<file path="src/rtl/result_display_ctrl_if.sv">
`default_nettype none
// ============================================================================
// Module   : result_display_ctrl_if
// Purpose  : Result handshake between a datapath (master) and the display
//            controller (slave).
// Signals  : Valid - datapath done level, synchronous to the display clock
//            Value - unsigned binary result, WIDTH bits
//            Busy  - display controller is converting; new results ignored
// Revision : 1.0 - initial release
// ============================================================================
interface result_display_ctrl_if #(
  parameter int WIDTH = 16
);
  logic             Valid;
  logic [WIDTH-1:0] Value;
  logic             Busy;

  modport master (output Valid, output Value, input  Busy);
  modport slave  (input  Valid, input  Value, output Busy);
endinterface
`default_nettype wire

</file>
<file path="src/rtl/result_display_ctrl.sv">
`default_nettype none
// ============================================================================
// Module   : result_display_ctrl
// Purpose  : Captures a binary result on a Valid rising edge, converts it to
//            BCD with a sequential double-dabble, and drives DIGITS registered
//            7-segment digits with leading-zero blanking and an overflow dash
//            display. Also provides a free-running Tick enable and a
//            synchronized single-cycle StartPulse for a push-button.
// Ports    : CLK, RST         - clock, asynchronous active-high reset
//            Start            - raw asynchronous push-button level
//            bus (slave)      - Valid/Value in, Busy out
//            Tick             - one-cycle enable every DIV cycles
//            StartPulse       - one pulse per synchronized Start press
//            Overflow         - last captured Value >= 10^DIGITS
//            Segs             - digit i on Segs[7i+6:7i], bit order gfedcba
// Revision : 1.0 - initial release
// ============================================================================
module result_display_ctrl #(
  parameter int WIDTH      = 16,
  parameter int DIGITS     = 4,
  parameter int DIV        = 50_000_000,
  parameter int ACTIVE_LOW = 1
) (
  input  logic                  CLK,
  input  logic                  RST,
  input  logic                  Start,
  result_display_ctrl_if.slave  bus,
  output logic                  Tick,
  output logic                  StartPulse,
  output logic                  Overflow,
  output logic [7*DIGITS-1:0]   Segs
);

  localparam int C_TW = (DIV > 2) ? $clog2(DIV) : 1;
  localparam int C_CW = $clog2(WIDTH + 1);
  localparam int C_BW = 4 * DIGITS;
  localparam logic [C_TW-1:0] C_TICK_MAX = C_TW'(DIV - 1);
  localparam logic [C_CW-1:0] C_CNT_LAST = C_CW'(WIDTH - 1);

  // Active-high gfedcba pattern for one decimal digit.
  function automatic logic [6:0] seg7(input logic [3:0] d);
    logic [6:0] p;
    case (d)
      4'd0:    p = 7'b0111111;
      4'd1:    p = 7'b0000110;
      4'd2:    p = 7'b1011011;
      4'd3:    p = 7'b1001111;
      4'd4:    p = 7'b1100110;
      4'd5:    p = 7'b1101101;
      4'd6:    p = 7'b1111101;
      4'd7:    p = 7'b0000111;
      4'd8:    p = 7'b1111111;
      4'd9:    p = 7'b1101111;
      default: p = 7'b0000000;
    endcase
    return p;
  endfunction

  // Full display image: dashes on overflow, otherwise decimal digits with
  // leading zeros blanked (digit 0 is always shown).
  function automatic logic [7*DIGITS-1:0] render(input logic [C_BW-1:0] bcd,
                                                 input logic            ovf);
    logic [7*DIGITS-1:0] s;
    logic [6:0]          p;
    logic                lead;
    s    = '0;
    lead = 1'b1;
    for (int i = DIGITS - 1; i >= 0; i--) begin
      if (ovf) begin
        p = 7'b1000000;
      end else if (lead && (i != 0) && (bcd[4*i +: 4] == 4'd0)) begin
        p = 7'b0000000;
      end else begin
        p    = seg7(bcd[4*i +: 4]);
        lead = 1'b0;
      end
      s[7*i +: 7] = (ACTIVE_LOW != 0) ? ~p : p;
    end
    return s;
  endfunction

  localparam logic [7*DIGITS-1:0] C_SEGS_RST = render('0, 1'b0);

  typedef enum logic [1:0] {
    S_IDLE    = 2'd0,
    S_CONVERT = 2'd1,
    S_LOAD    = 2'd2
  } state_t;

  // --------------------------------------------------------------------------
  // Tick generator
  // --------------------------------------------------------------------------
  logic [C_TW-1:0] tick_cnt_q;

  always_ff @(posedge CLK or posedge RST) begin
    if (RST) begin
      tick_cnt_q <= '0;
    end else if (tick_cnt_q == C_TICK_MAX) begin
      tick_cnt_q <= '0;
    end else begin
      tick_cnt_q <= tick_cnt_q + 1'b1;
    end
  end

  assign Tick = (tick_cnt_q == C_TICK_MAX);

  // --------------------------------------------------------------------------
  // Start synchronizer and rising-edge pulse
  // --------------------------------------------------------------------------
  logic sync1_q, sync2_q, sync_prev_q;

  always_ff @(posedge CLK or posedge RST) begin
    if (RST) begin
      sync1_q     <= 1'b0;
      sync2_q     <= 1'b0;
      sync_prev_q <= 1'b0;
    end else begin
      sync1_q     <= Start;
      sync2_q     <= sync1_q;
      sync_prev_q <= sync2_q;
    end
  end

  // Built only from flops downstream of the synchronizer.
  assign StartPulse = sync2_q & ~sync_prev_q;

  // --------------------------------------------------------------------------
  // Capture, double-dabble conversion and display load
  // --------------------------------------------------------------------------
  state_t              state_q;
  logic                busy_q;
  logic                valid_prev_q;
  logic [WIDTH-1:0]    bin_q;
  logic [C_BW-1:0]     bcd_q;
  logic                ovf_q;
  logic [C_CW-1:0]     cnt_q;
  logic                overflow_q;
  logic [7*DIGITS-1:0] segs_q;

  logic                valid_rise_d;
  logic [C_BW-1:0]     bcd_adj_d;
  logic [C_BW-1:0]     bcd_shift_d;

  assign valid_rise_d = bus.Valid & ~valid_prev_q;

  // Add-3 correction on every digit >= 5 before the shift.
  always_comb begin
    bcd_adj_d = bcd_q;
    for (int i = 0; i < DIGITS; i++) begin
      if (bcd_q[4*i +: 4] >= 4'd5) begin
        bcd_adj_d[4*i +: 4] = bcd_q[4*i +: 4] + 4'd3;
      end
    end
  end

  assign bcd_shift_d = {bcd_adj_d[C_BW-2:0], bin_q[WIDTH-1]};

  always_ff @(posedge CLK or posedge RST) begin
    if (RST) begin
      state_q      <= S_IDLE;
      busy_q       <= 1'b0;
      valid_prev_q <= 1'b0;
      bin_q        <= '0;
      bcd_q        <= '0;
      ovf_q        <= 1'b0;
      cnt_q        <= '0;
      overflow_q   <= 1'b0;
      segs_q       <= C_SEGS_RST;
    end else begin
      valid_prev_q <= bus.Valid;
      case (state_q)
        S_IDLE: begin
          // Edges seen outside IDLE fall through here unused, so they are
          // dropped rather than queued.
          if (valid_rise_d) begin
            bin_q   <= bus.Value;
            bcd_q   <= '0;
            ovf_q   <= 1'b0;
            cnt_q   <= '0;
            state_q <= S_CONVERT;
            busy_q  <= 1'b1;
          end
        end
        S_CONVERT: begin
          bcd_q <= bcd_shift_d;
          bin_q <= bin_q << 1;
          // A carry out of the top digit means the value needs more digits.
          if (bcd_adj_d[C_BW-1]) begin
            ovf_q <= 1'b1;
          end
          cnt_q <= cnt_q + 1'b1;
          if (cnt_q == C_CNT_LAST) begin
            state_q <= S_LOAD;
          end
        end
        S_LOAD: begin
          segs_q     <= render(bcd_q, ovf_q);
          overflow_q <= ovf_q;
          state_q    <= S_IDLE;
          busy_q     <= 1'b0;
        end
        default: begin
          state_q <= S_IDLE;
          busy_q  <= 1'b0;
        end
      endcase
    end
  end

  assign bus.Busy = busy_q;
  assign Overflow = overflow_q;
  assign Segs     = segs_q;

endmodule
`default_nettype wire

</file>
<file path="src/flat_wrapper.sv">
// flat-port wrapper written by rule: the top's interface ports become plain ports
module result_display_ctrl_flat 
#(
  parameter int WIDTH      = 16,
  parameter int DIGITS     = 4,
  parameter int DIV        = 50_000_000,
  parameter int ACTIVE_LOW = 1
)
  (CLK, RST, Start, Tick, StartPulse, Overflow, Segs, bus_Valid, bus_Value, bus_Busy);
  result_display_ctrl_if #(.WIDTH(WIDTH)) bus_i ();
  input  logic CLK;
  input  logic RST;
  input  logic Start;
  output logic Tick;
  output logic StartPulse;
  output logic Overflow;
  output logic [7*DIGITS-1:0] Segs;
  input wire logic [$bits(bus_i.Valid)-1:0] bus_Valid;
  input wire logic [$bits(bus_i.Value)-1:0] bus_Value;
  output wire logic [$bits(bus_i.Busy)-1:0] bus_Busy;
  assign bus_i.Valid = bus_Valid;
  assign bus_i.Value = bus_Value;
  assign bus_Busy = bus_i.Busy;
  result_display_ctrl #(.WIDTH(WIDTH), .DIGITS(DIGITS), .DIV(DIV), .ACTIVE_LOW(ACTIVE_LOW)) u_core (.CLK(CLK), .RST(RST), .Start(Start), .bus(bus_i), .Tick(Tick), .StartPulse(StartPulse), .Overflow(Overflow), .Segs(Segs));
endmodule
</file>
<file path="config.mk">
export PLATFORM = asap7
export DESIGN_NAME = result_display_ctrl_flat
export DESIGN_NICKNAME = d
export VERILOG_FILES = /design/src/rtl/result_display_ctrl_if.sv /design/src/rtl/result_display_ctrl.sv /design/src/flat_wrapper.sv
export SDC_FILE = /design/constraint.sdc
export NUM_CORES = 1
export LEC_CHECK = 0
export BUFFER_PORTS_ARGS = -buffer_cell BUFx2_ASAP7_75t_R
export CAP_MARGIN = 20
export CORE_MARGIN = 1.5
export CORE_UTILIZATION = 60
export CORNER = BC
export DETAILED_ROUTE_END_ITERATION = 7
export GPL_TIMING_DRIVEN = 0
export PLACE_DENSITY = 0.82
export SLEW_MARGIN = 20
export SYNTH_ARGS = -nofsm -noshare
export SYNTH_HDL_FRONTEND = slang
export SYNTH_SLANG_ARGS = --single-unit
</file>
<file path="constraint.sdc">
# times in ps, capacitances in fF
create_clock -name CLK -period 370 [get_ports CLK]
set_input_delay 18.5 -clock CLK [delete_from_list [all_inputs] [get_ports CLK]]
set_output_delay 18.5 -clock CLK [all_outputs]
set_load 0.5 [all_outputs]
</file>
==> out/summary.md, run 1 <==
The die covers 211 µm². Clock tree root driver cell: BUFx4. The run gives 2.43 mm as the wire length of the first global-routing pass. The startpoint identified for the worst register-to-register timing path is u_core.tick_cnt_q[0]$_DFF_PP0_.

The flow ran to the end, and the final reports show no timing, DRC or antenna violations. Predominant post-synthesis flop cell: DFFASRHQNx1. After synthesis, the cell types taking the most area are DFFASRHQNx1, AO21x1, NAND2x1, INVx1, BUFx2. The fraction of post-synthesis cell area in the top cell type by area was 0.476; the cell depth of the worst hold path was 4. Clock skew on the completed layout was measured at 3.50 ps. The largest fanout of any net on the critical path is 10, and the number of pins with negative max-slew slack in the final report is 0. In this run the register-to-register setup slack is 127 ps. The startpoint of the most critical setup path was u_core.tick_cnt_q[0]$_DFF_PP0_.

The run gives 0.476 as the sequential share of the synthesized area. In this run, synthesis produced a sequential element count of 100. The worst reg2reg path endpoint is u_core.tick_cnt_q[17]$_DFF_PP0_. For the routability congestion estimate from global placement, the log shows 0.572. The end of the worst hold path is u_core.sync1_q$_DFF_PP0_. Buffers placed on the I/O ports in this run total 51. Compared with the post-synthesis result, the final layout area differs by 18.7%. The longest clock path from root to sink contains 2 buffers. The portion of the clock cycle consumed by the worst path in the final layout was 0.795; the headroom to the max-slew limit was 0.815.

After synthesis the cells add up to 79.6 µm². For this block, the initial DRC count from the detailed router was 204. For the number of antenna diodes, the log shows 0.

The detail-routed via count per cell came out at 6.94. Summed over all failing endpoints, the final setup total negative slack is 0 ps. 52 I/O pins were placed.

The y dimension of the die came out at 14.5 µm. The later pin in the worst-skew pair is clocked with a latency of 49 ps. The tools report the number of distinct library cells after synthesis as 35. In this run the mean area of a mapped cell was 0.147 µm². Die width: 14.5 µm. The worst hold path startpoint is Start.

Type of destination of the critical path: an output port. Cell count after placement: 779. Leaving out fill and tap cells, the most frequent cells in the layout are BUFx2, DFFASRHQNx1, TIEHIx1, INVx1, AO21x1. The fraction of final layout cells with drive strength greater than 1 came out at 0.315. The number of cells traversed by the worst register-to-register path works out to 6. Global routing finished with a remaining overflow of 0. The dominant cell type by area after synthesis was DFFASRHQNx1. The HPWL after detailed placement is 1.07 mm. Dividing total power by cell area gives a power density of 19900 nW/µm². The data required time of the worst path is 352 ps, and the number of iterations in the first detailed-routing pass is 2.

For this run, the top clock speed supported by timing is 3400 MHz. The logs give 0 for the final hold violation count and 1.46 mm for the total wire length after detailed routing. The tools report the setup-violating endpoint count in the final report as 0. The initial cell density of the core is 0.610. The tools report the number of standard cells after synthesis as 543. The logs give 5198 for the number of global-route vias before repair and 45 for the largest net degree at the start of global routing. The share of async-settable or async-resettable flops after synthesis is 1.00, and the clock sink total is 100. Setup repair after global routing left no endpoint under its margin. The core region is 130 µm². Across all layers, the routed design uses 5692 vias. The worst setup path is launched from a flop. Leaving out fill and tap cells, the most frequent cell in the layout is BUFx2. For the worst setup path, the data arrival time is 276 ps. The H-tree was split into 3 levels. The number of buffers added by the clock tree synthesis step was 9.

The cell row count is 42, and the detailed-route wire length per cell is 1.78 µm. The net count reported at finish is 751. The final critical delay including setup and external delays is 294 ps.

The logs give 0 for the number of max-cap violations and 820 for the final non-filler cell total. For the pin with the worst max-slew slack, the measured transition is 59.3 ps. The combined global-route utilization of all metal layers is 0.0861, and the worst vdd rail ir drop is 5150 µV.

TritonCTS built the clock tree. Clock-pin slew was measured on the worst setup and hold paths at 20 ps. After detailed routing, the number of remaining DRC violations is 0. Path type of the worst min-delay path: in -> reg. The static leakage power was 45.6 nW; the number of buffers inserted by post-CTS setup repair was 0.

In this run the remaining antenna-violating nets after routing total 0. Path type of the worst setup path: reg -> out. The run gives 1 as the warning count from the yosys run.
-- synth_stat cells, types with 6 or more instances --
cell type,number
OAI22x1,9
NAND2x1,37
AO32x1,12
XOR2x2,16
OR2x2,7
OA211x2,23
AND4x1,6
AOI22x1,14
OR3x1,23
XNOR2x2,6
BUFx2,39
AND2x2,13
OR4x1,7
OA21x2,20
INVx1,68
AND3x1,21
OAI21x1,24
AO21x1,42
DFFASRHQNx1,100
NOR2x1,16
AOI21x1,17
-- worst max-delay path, stage by stage (launching register included) --
cell and delay, ps:
DFFASRHQNx1 57, OR5x2 47, OR3x4 39, OR5x1 36, BUFx2 25, INVx1 9
BUFx2 13
-- cell type report --
cell class	count	area [µm²]
multi-input combinational	333	35.6
fill	654	36.0
inverter	68	3.00
tap	84	2.45
clock inverter	2	0.175
buffer	41	3.08
tie	100	4.37
timing repair buffer	78	6.18
clock buffer	14	1.71
sequential	100	37.9
-- routing by layer --
metal	GRT usage	routed length, µm	vias to the layer above
M3	0.172	727	339
M7	0	0	-
M4	0.0201	151	38
M1	-	-	2134
M6	0	0	0
M5	0.0242	32	0
M2	0.204	549	3181
-- timing repair --
item	in CTS	in global routing
resized for setup	0	0
hold endpoints to repair	39	0
hold buffers	25	0
-- how the worst max path moves through the flow --
| stage | endpoint | depth (start not counted) |
|---|---|---|
| after CTS | Tick | 6 |
| after global placement | u_core.Segs[19]$_DFFE_PP1P_ | 2 |
| after floorplan | u_core.Segs[10]$_DFFE_PP1P_ | 1 |
| after detailed placement | u_core.tick_cnt_q[17]$_DFF_PP0_ | 6 |
| after global routing | Tick | 6 |
| final | Tick | 6 |
-- metrics by stage --
step	hold WS, ps	worst slack (ps)	total power, mW	utilization	instance area [µm²]
floorplan	8.53	66.0	1.47	-	83.9
detailed placement	19.8	130	1.63	0.696	90.7
finish	2.27	75.8	1.88	0.724	94.4
CTS	0.152	74.7	1.88	0.724	94.4
global placement	19.6	-10.3	1.62	0.690	90.1
global route	0.0814	65.1	1.95	0.724	94.4
-- power breakdown --
part	total [mW]	switching [mW]	internal, mW
logic	0.998	0.506	0.492
clock network	0.251	0.134	0.117
registers	0.633	0.103	0.530
-- registers in the layout, summed over array words and instances (netlist names) --
name and flops:
u_core.Segs 28, u_core.bcd_q 16, u_core.tick_cnt_q 26, u_core.ovf_q 1
u_core.Overflow 1, u_core.state_q 2, u_core.sync_prev_q 1, u_core.cnt_q 5
u_core.bus.Busy 1, u_core.sync2_q 1, u_core.valid_prev_q 1, u_core.sync1_q 1
u_core.bin_q 16
-- logic make-up (layout without fill, tap and decap cells) --
logic type      count (synthesis)  after routing  share of synthesized area
compound gates                164            164                      0.231
simple gates                  145            145                      0.169
buf+inv                       109            203                     0.0760
flops                         100            100                      0.476
xor+xnor                       22             22                     0.0443
fa+ha+maj                       2              2                    0.00330
other cells                     1            100                   0.000550
Note: power is estimated with default switching activity, not from simulation.
==> run 2: changes to the inputs <==
==> constraint.sdc (replaced) <==
# times in ps, capacitances in fF
create_clock -name CLK -period 290 [get_ports CLK]
set_input_delay 14.5 -clock CLK [delete_from_list [all_inputs] [get_ports CLK]]
set_output_delay 14.5 -clock CLK [all_outputs]
set_load 0.5 [all_outputs]
==> run 2 against run 1 <==
First-iteration DRC count shrank 4.9%. Sequential power grew 27%. Core utilization grew 0.40 points. Highest routed layer unchanged. Worst setup slack lost 68 ps. Critical path depth is the same. Critical endpoint unchanged.
==> out/summary.md, run 2 (synthesized netlist as in run 1, its figures left out) <==
The flow ran to the end, and the final reports show no timing, DRC or antenna violations. The tools report the type of origin of the critical path as a flop. The setup path with the least slack is of type reg -> out. Derived from the worst setup path, the maximum achievable clock frequency is 3540 MHz. The clock insertion delay at the later pin of the skew report is 50 ps (about the same). The largest fanout of any net on the critical path was 10 (unchanged); the static leakage power was 46.1 nW (+0.98%).

The tools report the cell area after placement as 90.7 µm² (unchanged). The global-route congestion overflow total is 0 (unchanged), and the maximum single-stage delay on the critical path is 49 ps (-8 ps). The y dimension of the die is 14.5 µm (unchanged). The overall power consumption is 2.38 mW (+26%). The placeable core region is 130 µm² (unchanged), and the M3 wire length is 745 µm (+2.5%). The run gives 37.9 µm² (unchanged) as the area occupied by registers. The iteration-0 DRC count of the detailed router is 194 (-4.9%), and the area occupied by multi-input gates is 35.6 µm² (unchanged).

The number of antenna diodes was 0 (unchanged); the detailed placer's ending HPWL was 1.09 mm (+1.1%). The net count reported at finish was 757 (+0.80%); the detailed-routing wirelength on M2 was 562 µm (+2.4%). The detailed-route wire length per cell came out at 1.78 µm (about the same). The library cells used most frequently in the layout, excluding fill and tap cells, are BUFx2, DFFASRHQNx1, TIEHIx1, INVx1, AO21x1.

The final hold violation count came out at 0 (unchanged). The logs give 0 (unchanged) for the number of max-cap violations and 4 (+2) for the number of iterations in the first detailed-routing pass. The number of vias after detailed routing came out at 5688 (-0.070%). The run gives 5277 (+1.5%) as the number of global-route vias before repair.

The flip-flop count of the largest register, all copies and words added was 28 (unchanged). The tools report the type of destination of the critical path as an output port. The detail-routed via count per cell is 6.89 (-0.80%), and the cell row count is 42 (unchanged). The final clock skew came out at 3.80 ps (+0.305 ps). The path type of the worst min-delay path is in -> reg. The initial cell density of the core is 0.610 (unchanged).

Walking the worst path, the cells encountered are OR5x2 -> OR3x4 -> OR5x1 -> BUFx3 -> INVx1 -> BUFx2. The final critical delay including setup and external delays is 282 ps, and the combined global-route utilization of all metal layers is 0.0872 (+0.00111). Leading cell type in the layout, fill and taps excluded: BUFx2.

The M4 wire length is 132 µm (-13%), and the number of top-level design ports is 52 (unchanged). The run gives 0 (unchanged) as the number of pins with negative max-slew slack in the final report. The slowest stage of the critical path is the OR5x2 cell. The headroom to the max-slew limit was 0.713 (-0.101); the synthesis-to-layout area growth was 19.4%. Clock tree synthesis selected as its root buffer the cell BUFx4.

The number of buffer cells added on primary ports works out to 51 (unchanged). The largest net degree at the start of global routing is 41 (-8.9%), and the number of buffers and inverters on the critical path is 3 (unchanged). The residual DRC count came out at 0 (unchanged).

TritonCTS built the clock tree. The clock transition at the registers of the reported paths was 23 ps (+2 ps). The maximum count of clock buffers along a single path is 2 (unchanged), and the setup-violating endpoint count in the final report is 0 (unchanged).

The count of fill cells added during filler insertion was 669 (+2.3%); the fraction of final layout cells with drive strength greater than 1 was 0.321 (+0.00554). Cell type group with the largest total delay on the critical path: simple AND/OR/NAND/NOR gates. The tools report the core utilization of the finished layout as 0.728 (+0.00402). Power density relative to cell area: 25100 nW/µm² (+26%).

The remaining antenna violation count was 0 (unchanged); the worst vdd rail ir drop was 6100 µV (+19%). The tools report the routability congestion estimate from global placement as 0.583 (+1.9%). The data arrival time of the critical path was 268 ps (-8 ps); the die width was 14.5 µm (unchanged). The transition time of the tightest slew-check pin was 91.7 ps (+32.4 ps); the total wire length after detailed routing was 1.47 mm (+0.75%). The logs give 95.0 µm² (+0.56%) for the final instance area and 9 (unchanged) for the number of buffers added by the clock tree synthesis step. Portion of the clock cycle consumed by the worst path in the final layout: 0.974.

The tools report the level count of the clock H-tree as 3 (unchanged). The data required time of the worst path was 276 ps (-76 ps). The wire length of the first global-routing pass was 2.45 mm (+0.87%); the full die area was 211 µm² (unchanged). For the clock sink total, the log shows 100 (unchanged).
run 2: cell count changes in the layout (fill, tap and decap cells not counted), sizes merged:
cell and change:
BUF +2, CKINVDC +1, INV +3
run 2: routing by layer:
metal | share of wire | track usage
M2 | 0.38 | 0.206
M3 | 0.51 | 0.176
M4 | 0.090 | 0.0184
M5 | 0.021 | 0.0255
M6 | 0 | 0
M7 | 0 | 0
run 2: report_power, final:
part	switching, mW	internal, mW
Sequential	0.132	0.676
Combinational	0.644	0.628
Clock	0.187	0.113
Total	0.963	1.42
run 2: metrics by stage:
step                setup slack (ps)  instances  setup TNS (ps)  hold slack (ps)
finish                          7.62        826               0             2.51
global placement                51.3        777               0             15.6
global route                  -0.811        826          -0.811           0.0135
floorplan                       59.8        642               0             4.53
CTS                             1.37        825               0             1.25
detailed placement              49.1        779               0             15.9
run 2: timing repair:
action                                  CTS  global route
setup buffers                             2             1
endpoints found under the hold margin    57             0
endpoints found under the setup margin    1             1
cloned                                    0             0
pin swaps                                 0             1
resized for setup                         0             1
hold buffers                             28             0
run 2: layout make-up:
type                    count  area share
well taps                  84      0.0258
plain buffers              41      0.0326
tie cells                 100      0.0461
inverters                  68      0.0316
repair buffers             84      0.0702
multi-input cells         333       0.374
flip-flops and latches    100       0.399
clock inverters             6     0.00798
clock buffers              10      0.0121
run 2: path summary, 6_finish.rpt:
kind / start / endpoint / slack, ps / cells past startpoint
hold reg to reg: u_core.sync1_q$_DFF_PP0_ / u_core.sync2_q$_DFF_PP0_ / 31 / 1
setup / recovery: u_core.tick_cnt_q[4]$_DFF_PP0_ / Tick / 8 / 6
hold / removal: bus_Value[4] / u_core.bin_q[4]$_DFFE_PP0P_ / 3 / 5
min in group asynchronous: RST / u_core.sync2_q$_DFF_PP0_ / 4 / 4
setup reg to reg: u_core.tick_cnt_q[4]$_DFF_PP0_ / u_core.tick_cnt_q[17]$_DFF_PP0_ / 51 / 6
max in group asynchronous: RST / u_core.Segs[17]$_DFFE_PP1P_ / 185 / 6
run 2: worst reg2reg max path: stages (launching register included):
cell and delay [ps]:
DFFASRHQNx1 48, OR5x2 49, OR5x1 42, BUFx6f 20, OR4x1 35, OAI21x1 11
AND3x2 21
